$ cat config.mk
export PLATFORM = ihp-sg13g2
export DESIGN_NAME = cpt_prescaler
export DESIGN_NICKNAME = d
export VERILOG_FILES = /design/src/rtl/cpt_prescaler.sv
export SDC_FILE = /design/constraint.sdc
export NUM_CORES = 1
export LEC_CHECK = 0
export BUFFER_PORTS_ARGS = -buffer_cell sg13g2_buf_1
export CELL_PAD_IN_SITES_DETAIL_PLACEMENT = 1
export CELL_PAD_IN_SITES_GLOBAL_PLACEMENT = 1
export CORE_MARGIN = 17
export CORE_UTILIZATION = 25
export CTS_BUF_LIST = sg13g2_buf_8 sg13g2_buf_16
export CTS_CLUSTER_DIAMETER = 40
export DETAILED_ROUTE_END_ITERATION = 12
export PLACE_DENSITY_LB_ADDON = 0.1
export SYNTH_ARGS = -nofsm -noshare
export SYNTH_HDL_FRONTEND = slang
export SYNTH_SLANG_ARGS = --single-unit
$ cat constraint.sdc
create_clock -name clk -period 5.01 [get_ports clk]
set_clock_uncertainty 0.2 [all_clocks]
set_input_delay 1.002 -clock clk [delete_from_list [all_inputs] [get_ports clk]]
set_output_delay 1.002 -clock clk [all_outputs]
set_load 0.03 [all_outputs]
$ cat src/rtl/cpt_prescaler.sv
// Programmable prescaler: divides enable-qualified cycles by div and emits a
// one-cycle tick per period, either continuously or once (oneshot mode).
module cpt_prescaler #(
  parameter int SIZE = 8
) (
  input  logic            clk,
  input  logic            reset,
  input  logic            start,
  input  logic            stop,
  input  logic            enable,
  input  logic            oneshot,
  input  logic [SIZE-1:0] div,
  output logic            tick,
  output logic            busy,
  output logic [SIZE-1:0] cnt
);

  typedef enum logic [1:0] {
    S_IDLE,
    S_RUN,
    S_DONE
  } state_t;

  state_t          r_state, w_state_nxt;
  logic [SIZE-1:0] r_cnt, w_cnt_nxt;
  logic [SIZE-1:0] r_div, w_div_nxt;
  logic            r_mode, w_mode_nxt;
  logic            r_tick, w_tick_nxt;
  logic [SIZE-1:0] w_term;

  // A ratio of zero behaves like one, so the terminal never wraps to all-ones.
  assign w_term = (r_div == '0) ? '0 : r_div - SIZE'(1);

  always_comb begin
    // NOTE: every next-state signal gets a default first so no path leaves it
    // unassigned, which would otherwise infer a latch.
    w_state_nxt = r_state;
    w_cnt_nxt   = r_cnt;
    w_div_nxt   = r_div;
    w_mode_nxt  = r_mode;
    w_tick_nxt  = 1'b0;

    if (stop) begin
      w_state_nxt = S_IDLE;
      w_cnt_nxt   = '0;
    end else if (start) begin
      // A restart discards any pending terminal; the new ratio applies at once.
      w_state_nxt = S_RUN;
      w_cnt_nxt   = '0;
      w_div_nxt   = div;
      w_mode_nxt  = oneshot;
    end else begin
      case (r_state)
        S_RUN: begin
          if (enable) begin
            if (r_cnt == w_term) begin
              w_cnt_nxt  = '0;
              w_tick_nxt = 1'b1;
              if (r_mode) w_state_nxt = S_DONE;
            end else begin
              w_cnt_nxt = r_cnt + SIZE'(1);
            end
          end
        end
        default: w_cnt_nxt = '0;
      endcase
    end
  end

  always_ff @(posedge clk) begin
    // NOTE: sequential state uses non-blocking assignments so every register
    // samples the pre-edge values regardless of statement order.
    if (reset) begin
      r_state <= S_IDLE;
      r_cnt   <= '0;
      r_div   <= '0;
      r_mode  <= 1'b0;
      r_tick  <= 1'b0;
    end else begin
      r_state <= w_state_nxt;
      r_cnt   <= w_cnt_nxt;
      r_div   <= w_div_nxt;
      r_mode  <= w_mode_nxt;
      r_tick  <= w_tick_nxt;
    end
  end

  assign tick = r_tick;
  assign busy = (r_state == S_RUN);
  assign cnt  = r_cnt;

endmodule
==> results of run 1 <==
-- layout make-up --
class                   instances  area, um2
repair buffers                 29        210
flip-flops and latches         20        980
fillers                       686       6370
inverters                       8       43.5
multi-input cells             126       1250
clock buffers                   5        118
tie cells                      20        145
-- power by group --
group	internal, uW	switching [uW]
sequential	221	3.02
combinational	13.2	20.7
clock	73.4	39.6
-- worst max-delay path, cell delays in order --
cell	delay [ns]
buf_1	0.11
inv_1	0.05
a221oi_1	0.09
and4_1	0.18
and3_1	0.16
and4_1	0.17
buf_1	0.17
nor3_1	0.08
-- sequential cells by signal, summed over array words and instances, names as in the netlist --
signal and count:
tick 1, r_div 8, r_state 2, cnt 8
r_mode 1
-- stage by stage --
stage               utilization  setup WS (ns)  cells  instance area (um2)  total power (uW)
floorplan                     -           2.94    178                 2500               251
global placement          0.288           2.71    203                 2630               258
detailed placement        0.288           2.67    203                 2630               259
CTS                       0.301           2.82    208                 2740               377
global route              0.301           2.72    208                 2740               386
finish                    0.301           2.82    208                 2740               371
-- metal layers --
| layer | vias up | track usage | routed length (um) |
|---|---|---|---|
| Metal5 | - | 0 | 0 |
| Metal1 | 653 | - | - |
| Metal3 | 14 | 0.0628 | 2130 |
| Metal2 | 530 | 0.109 | 2570 |
| Metal4 | 0 | 0.000547 | 158 |
-- worst paths after layout --
path	end	slack, ns	depth (start not counted)
max	cnt[1]	2.82	8
min	r_div[7]	0.10	2
max reg2reg	cnt[1]	3.17	7
min reg2reg	r_div[7]	0.10	2
-- synth_stat cells, types with 2 or more instances --
library cell | instances | area (um2)
inv_1 | 8 | 43.5
mux2_1 | 2 | 36.3
nor3_1 | 16 | 145
and4_1 | 3 | 43.5
dfrbpq_1 | 20 | 980
nor2_1 | 9 | 65.3
nand4_1 | 3 | 32.7
and3_1 | 2 | 25.4
or2_1 | 2 | 18.1
a21oi_1 | 14 | 127
xnor2_1 | 8 | 116
xor2_1 | 3 | 43.5
buf_1 | 2 | 14.5
nor2b_1 | 8 | 72.6
or4_1 | 2 | 29.0
nand2_1 | 29 | 210
and2_1 | 2 | 18.1
nor4_1 | 2 | 21.8
o21ai_1 | 5 | 45.4
a221oi_1 | 3 | 43.5
nand3b_1 | 3 | 38.1
a22oi_1 | 3 | 32.5
nand3_1 | 4 | 36.3
-- cells by family after synthesis --
group | after synthesis | share of synthesized area
AO/OA/AOI/OAI | 25 | 0.105
XOR/XNOR | 11 | 0.0676
buffers and inverters | 12 | 0.0538
flip-flops | 20 | 0.415
multiplexers | 2 | 0.0154
other | 1 | 0.00307
AND/OR/NAND/NOR | 88 | 0.340
==> results.json, run 1 <==
{
  "port_buffers": 23,
  "drtIter0Drc": 94,
  "die_x_um": 131,
  "io_pins": 24,
  "critPathKind": "in2reg",
  "drv_cap": 0,
  "cts_tree": "done",
  "cts_sinks": 20,
  "post_drt_wl_per_cell_um": 23.4,
  "cts_setup_buffers": 0,
  "holdCritPathClass": "reg2reg",
  "worst_slew_pin_slew_ns": 0.257,
  "yosys_warnings": 1,
  "hold-worst-slack_ns": 0.101,
  "maxSlewViolCount": 0,
  "ys_types": 29,
  "cts_root_buf": "buf_8",
  "vias": 1197,
  "fp.dieArea_um2": 17200,
  "max-vdd-ir-drop_v": 0.000897,
  "grt_setup_unrepaired": "false",
  "track_usage": 0.0417,
  "num_rows": 25,
  "max_clock_freq_mhz": 456,
  "period_share": 0.437,
  "remaining_drc_errors": 0,
  "clock_latency_ns": 0.14,
  "n_tap_cell": 0,
  "yosysSeqAreaShare": 0.415,
  "path_max_fanout": 8,
  "setup_tns_ns": 0,
  "antenna_found_initial": 0,
  "htree_num_levels": 2,
  "nets": 224,
  "end_kind": "flop",
  "start_kind": "input port",
  "ys.flop_type": "dfrbpq_1",
  "netlist_instances": 159,
  "initial_core_util": 0.259,
  "avgSynthCellArea_um2": 14.8,
  "cp.required_ns": 4.83,
  "grt_pass1_vias": 1271,
  "finalSetupViolations": 0,
  "grt_max_degree": 9,
  "ys_seq_elements": 20,
  "holdCritStartpoint": "r_div[7]",
  "dp.final_hpwl_um": 3990,
  "arrival_ns": 2.01,
  "dieHeight_um": 131,
  "path_clk_slew_ns": 0.03,
  "r2r-start": "r_div[1]",
  "diodes": 0,
  "syn_area_um2": 2360,
  "relSlewSlack": 0.898,
  "critPathLaunch": "enable",
  "cts_made_buffers": 5,
  "drv_fanout": 0,
  "mostFrequentLayoutCells": "nand2_1, buf_1, dfrbpq_1, tiehi, nor3_1",
  "min_period_ns": 2.19,
  "p_leak_uw": 0.387,
  "ant_nets": 0,
  "outcome": "finished, final reports clean",
  "grt_pass1_wl_um": 7890,
  "gp_congestion": 0.462,
  "first_pass_iters": 4,
  "core_um2": 9120,
  "drt-vias-per-instance": 5.75,
  "hold_viol": 0,
  "area_delta_synth_final_pct": 16.2,
  "p_per_area_nw_per_um2": 135,
  "drive_gt1_frac": 0.0337,
  "finalWirelength_um": 4860,
  "grt-ovfl-total": 0,
  "cts_resized": 0,
  "cts_hold_buf": 0,
  "cts_buffer_depth": 2
}
Power figures use the tool's default switching activity.
==> run 2, diff against run 1 <==
==> constraint.sdc (replaced) <==
create_clock -name clk -period 2 [get_ports clk]
set_clock_uncertainty 0.2 [all_clocks]
set_input_delay 0.4 -clock clk [delete_from_list [all_inputs] [get_ports clk]]
set_output_delay 0.4 -clock clk [all_outputs]
set_load 0.03 [all_outputs]
==> results.json, run 2 (synthesis results as in run 1) <==
{
  "critPathLaunch": "r_div[0]",
  "final_area_um2": 2760,
  "first_pass_iters": 4,
  "track_usage": 0.0429,
  "drv_fanout": 0,
  "min_period_ns": 1.75,
  "endpoint": "cnt[1]",
  "nets": 226,
  "finalWirelength_um": 4940,
  "hold_viol": 0,
  "holdCritPathClass": "reg2reg",
  "cts_buffer_depth": 2,
  "critPathKind": "reg2reg",
  "cts_resized": 0,
  "vias": 1204,
  "drive_gt1_frac": 0.0333,
  "area_delta_synth_final_pct": 16.8,
  "cts_setup_buffers": 0,
  "diodes": 0,
  "placed_area_um2": 2640,
  "mostFrequentLayoutCells": "buf_1, nand2_1, dfrbpq_1, tiehi, nor3_1",
  "period_share": 0.877,
  "antenna_found_initial": 0,
  "core_um2": 9120,
  "grt_setup_unrepaired": "false",
  "r2r-start": "r_div[0]",
  "r2r_cells": 8,
  "grt_pass1_wl_um": 8270,
  "max_clock_freq_mhz": 570,
  "grt_pass1_vias": 1298,
  "cts_made_buffers": 5,
  "r2r-end": "cnt[1]",
  "cp.required_ns": 1.81,
  "htree_num_levels": 2,
  "path_clk_slew_ns": 0.03,
  "remaining_drc_errors": 0,
  "power_uw": 929,
  "fp.dieArea_um2": 17200,
  "p_per_area_nw_per_um2": 337,
  "reg2reg_slack_ns": 0.25,
  "path_max_fanout": 8,
  "die_x_um": 131,
  "cts_sinks": 20,
  "arrival_ns": 1.57,
  "setup_tns_ns": 0,
  "p_leak_uw": 0.383,
  "grt_max_degree": 9,
  "max-vdd-ir-drop_v": 0.00197,
  "relSlewSlack": 0.891,
  "ant_nets": 0,
  "drt-vias-per-instance": 5.73,
  "drtIter0Drc": 61,
  "outcome": "finished, final reports clean",
  "mostFrequentLayoutCell": "buf_1",
  "num_rows": 25,
  "gp_congestion": 0.462,
  "post_drt_wl_per_cell_um": 23.5,
  "dieHeight_um": 131,
  "grt-ovfl-total": 0,
  "start_kind": "flop",
  "num-fill-cells": 707,
  "drv_cap": 0,
  "clock_latency_ns": 0.14,
  "end_kind": "flop",
  "io_pins": 24,
  "cts_hold_buf": 0,
  "initial_core_util": 0.259,
  "cts_root_buf": "buf_8",
  "cts_tree": "done",
  "finalSetupViolations": 0,
  "n_tap_cell": 0,
  "maxSlewViolCount": 0,
  "worst_slew_pin_slew_ns": 0.273,
  "dp.final_hpwl_um": 4100,
  "port_buffers": 23
}
==> run 2: report_power, final <==
group / internal [uW] / switching (uW)
Clock: 184 / 100
Combinational: 33.6 / 51.4
Sequential: 553 / 6.75
Total: 770 / 158
==> run 2: final cells by class <==
type | count | area [um2] | area share
inverters | 8 | 43.5 | 0.0158
tie cells | 20 | 145 | 0.0526
repair buffers | 31 | 225 | 0.0816
multi-input cells | 126 | 1250 | 0.452
clock buffers | 5 | 118 | 0.0428
flip-flops and latches | 20 | 980 | 0.355
==> run 2: critical path, cell delays in order, from the launching register on <==
cell and delay, ns:
dfrbpq_1 0.21, buf_1 0.14, nor4_2 0.26, nand2_1 0.14, or4_1 0.18, nand3b_1 0.07, and4_1 0.18, buf_1 0.18
nor3_1 0.08
==> run 2: layer usage <==
metal   wire [um]  vias to the layer above  GRT usage
Metal5          0                        -          0
Metal4        163                        0          0
Metal3       1990                       27     0.0614
Metal2       2790                      518      0.118
Metal1          -                      659          -
==> run 2: worst min path at each step <==
stage | from | endpoint | slack, ns | depth (start not counted)
final | r_state[1] | r_state[1] | 0.10 | 2
after global routing | r_state[1] | r_state[1] | 0.12 | 2
after CTS | r_state[1] | r_state[1] | 0.11 | 2
after detailed placement | r_state[1] | r_state[1] | 0.10 | 2
after global placement | r_state[1] | r_state[1] | 0.09 | 2
after floorplan | r_state[1] | r_state[1] | 0.08 | 2
==> run 2: metrics by stage <==
stage	worst slack, ns	hold slack [ns]	std cells	util
finish	0.247	0.104	210	0.302
global route	0.0726	0.121	210	0.302
CTS	0.230	0.111	210	0.302
detailed placement	0.245	0.103	205	0.290
global placement	0.269	0.0935	205	0.290
floorplan	0.410	0.0759	178	-
==> run 3, diff against run 2 <==
--- a/config.mk
+++ b/config.mk
@@ -5,6 +5,7 @@
 export SDC_FILE = /design/constraint.sdc
 export NUM_CORES = 1
 export LEC_CHECK = 0
+export ABC_AREA = 1
 export BUFFER_PORTS_ARGS = -buffer_cell sg13g2_buf_1
 export CELL_PAD_IN_SITES_DETAIL_PLACEMENT = 1
 export CELL_PAD_IN_SITES_GLOBAL_PLACEMENT = 1
==> results.json, run 3 <==
{
  "hold_end": "r_state[0]",
  "relSlewSlack": 0.880,
  "antenna_found_initial": 0,
  "synth_common_cells": "inv_1, nand2_1, dfrbpq_1",
  "finalWirelength_um": 3750,
  "hold_viol": 0,
  "reg2reg_slack_ns": 0.21,
  "cts_root_buf": "buf_8",
  "holdCritPathClass": "reg2reg",
  "ys_seq_elements": 20,
  "initial_core_util": 0.267,
  "p_leak_uw": 0.324,
  "post_drt_wl_per_cell_um": 18.1,
  "setup_tns_ns": 0,
  "first_pass_iters": 4,
  "critPathLaunch": "r_div[0]",
  "cp.depth": 14,
  "clock_latency_ns": 0.14,
  "grt_pass1_wl_um": 6230,
  "grt_max_degree": 9,
  "grt_setup_unrepaired": "false",
  "synth_top_area_frac": 0.460,
  "cp.buffers_inverters": 2,
  "mostFrequentLayoutCell": "buf_1",
  "holdPathStages": 2,
  "cp_cell_sequence": "nor2_2 -> nand3_1 -> nor3_2 -> nand3_1 -> buf_1 -> nand2_1 -> nand2_1 -> nand2_1 -> nand2_1 -> nor2_2 -> nand2_2 -> o21ai_1 -> buf_2 -> nor2_1",
  "htree_num_levels": 2,
  "gp_congestion": 0.461,
  "max-vdd-ir-drop_v": 0.00251,
  "period_share": 0.894,
  "worst_slew_pin_slew_ns": 0.300,
  "min_period_ns": 1.79,
  "r2r_cells": 14,
  "r2r-end": "cnt[0]",
  "diodes": 0,
  "drt-vias-per-instance": 4.72,
  "die_x_um": 126,
  "fp.dieArea_um2": 16000,
  "start_kind": "flop",
  "cp.required_ns": 1.82,
  "outcome": "finished, final reports clean",
  "cts_buffer_depth": 2,
  "yosys_warnings": 1,
  "cpMaxStageDelayCell": "dfrbpq_1",
  "ys.flop_type": "dfrbpq_1",
  "cts_made_buffers": 5,
  "end_kind": "flop",
  "drtIter0Drc": 42,
  "setup_ws_ns": 0.212,
  "remaining_drc_errors": 0,
  "arrival_ns": 1.61,
  "syn_area_um2": 2130,
  "path_clk_slew_ns": 0.03,
  "dp.final_hpwl_um": 3160,
  "vias": 978,
  "drive_gt1_frac": 0.0628,
  "p_per_area_nw_per_um2": 367,
  "dieHeight_um": 126,
  "post-route-util": 0.323,
  "yosysSeqAreaShare": 0.460,
  "critPathKind": "reg2reg",
  "r2r-start": "r_div[0]",
  "drv_cap": 0,
  "num-fill-cells": 621,
  "critPathTopFamily": "simple AND/OR/NAND/NOR gates",
  "max_stage_delay_ns": 0.21,
  "finalSetupViolations": 0,
  "cts_hold_buf": 0,
  "place_ws_ns": 0.0717,
  "ys_types": 19,
  "avgSynthCellArea_um2": 13.7,
  "path_max_fanout": 8,
  "core_um2": 7970,
  "path_common_cell": "nand2_1",
  "mostFrequentLayoutCells": "buf_1, inv_1, nand2_1, dfrbpq_1, tiehi",
  "track_usage": 0.0356,
  "area_delta_synth_final_pct": 20.6,
  "netlist_instances": 156,
  "ant_nets": 0,
  "port_buffers": 23,
  "io_pins": 24,
  "synthTopCellsByArea": "dfrbpq_1, nand2_1, inv_1, xnor2_1, a21oi_1",
  "max_clock_freq_mhz": 559,
  "holdCritStartpoint": "r_state[0]",
  "cts_tree": "done",
  "maxSlewViolCount": 0,
  "n_tap_cell": 0,
  "cts_sinks": 20,
  "grt-ovfl-total": 0,
  "num_rows": 23,
  "grt_pass1_vias": 1076,
  "yosysTopAreaCell": "dfrbpq_1",
  "drv_fanout": 0,
  "nets": 223
}
==> run 3: cell types whose count changed after synthesis, moves of 5 or more <==
cell / before / now
inv_1: 8 / 28
nand3_1: 4 / 13
nor2_2: 0 / 5
nor2b_1: 8 / 2
nor3_1: 16 / 2
o21ai_1: 5 / 11
==> run 3: logic make-up (layout without fill, tap and decap cells) <==
logic type | count (synthesis) | in the layout | synth area share
flip-flops | 20 | 20 | 0.460
AO/OA/AOI/OAI | 26 | 26 | 0.111
XOR/XNOR | 11 | 11 | 0.0749
other | 1 | 20 | 0.00340
AND/OR/NAND/NOR | 66 | 66 | 0.260
buffers and inverters | 32 | 64 | 0.0919
==> run 3: repair_timing <==
item,4_1_cts,5_1_grt
gates resized for setup,0,1
setup buffers,0,1
setup endpoints to repair,0,8
==> run 3: worst reg2reg max path: cells and delay by family (launching register included) <==
kind	cells	stage delay, ns
DFF	1	0.21
and+or+nand+nor	11	0.88
AOI/OAI and AO/OA	1	0.08
buffers and inverters	2	0.29
==> run 3: worst max path at each step <==
stage                        end  slack (ns)
after detailed placement  cnt[0]        0.07
after global placement    cnt[0]        0.13
after CTS                 cnt[0]        0.06
after floorplan           cnt[0]        0.34
final                     cnt[0]        0.21
after global routing      cnt[0]        0.02
==> run 3: per-stage QoR <==
step	instances	hold slack [ns]	cell area (um2)	total power, uW
finish	207	0.0953	2570	944
global route	207	0.107	2570	990
CTS	206	0.0941	2560	959
detailed placement	201	0.0858	2440	662
global placement	201	0.0833	2440	659
floorplan	175	0.0705	2270	638
==> run 3: cell type report <==
type / count / area, um2 / share of cell area
Multi-Input combinational cell: 103 / 949 / 0.369
Inverter: 28 / 152 / 0.0593
Sequential cell: 20 / 980 / 0.381
Clock buffer: 5 / 118 / 0.0459
Tie cell: 20 / 145 / 0.0565
Timing Repair Buffer: 31 / 227 / 0.0882
==> run 3: report_power, final <==
part,switching [uW],internal (uW)
Combinational,59.3,35.7
Sequential,6.34,556
Clock,102,184
Total,168,776
==> run 3: layer usage <==
metal | wire, um | vias to the layer above | global-route usage
Metal2 | 2130 | 391 | 0.0899
Metal5 | 0 | - | 0
Metal3 | 1580 | 4 | 0.0563
Metal4 | 34 | 0 | 0
Metal1 | - | 583 | -
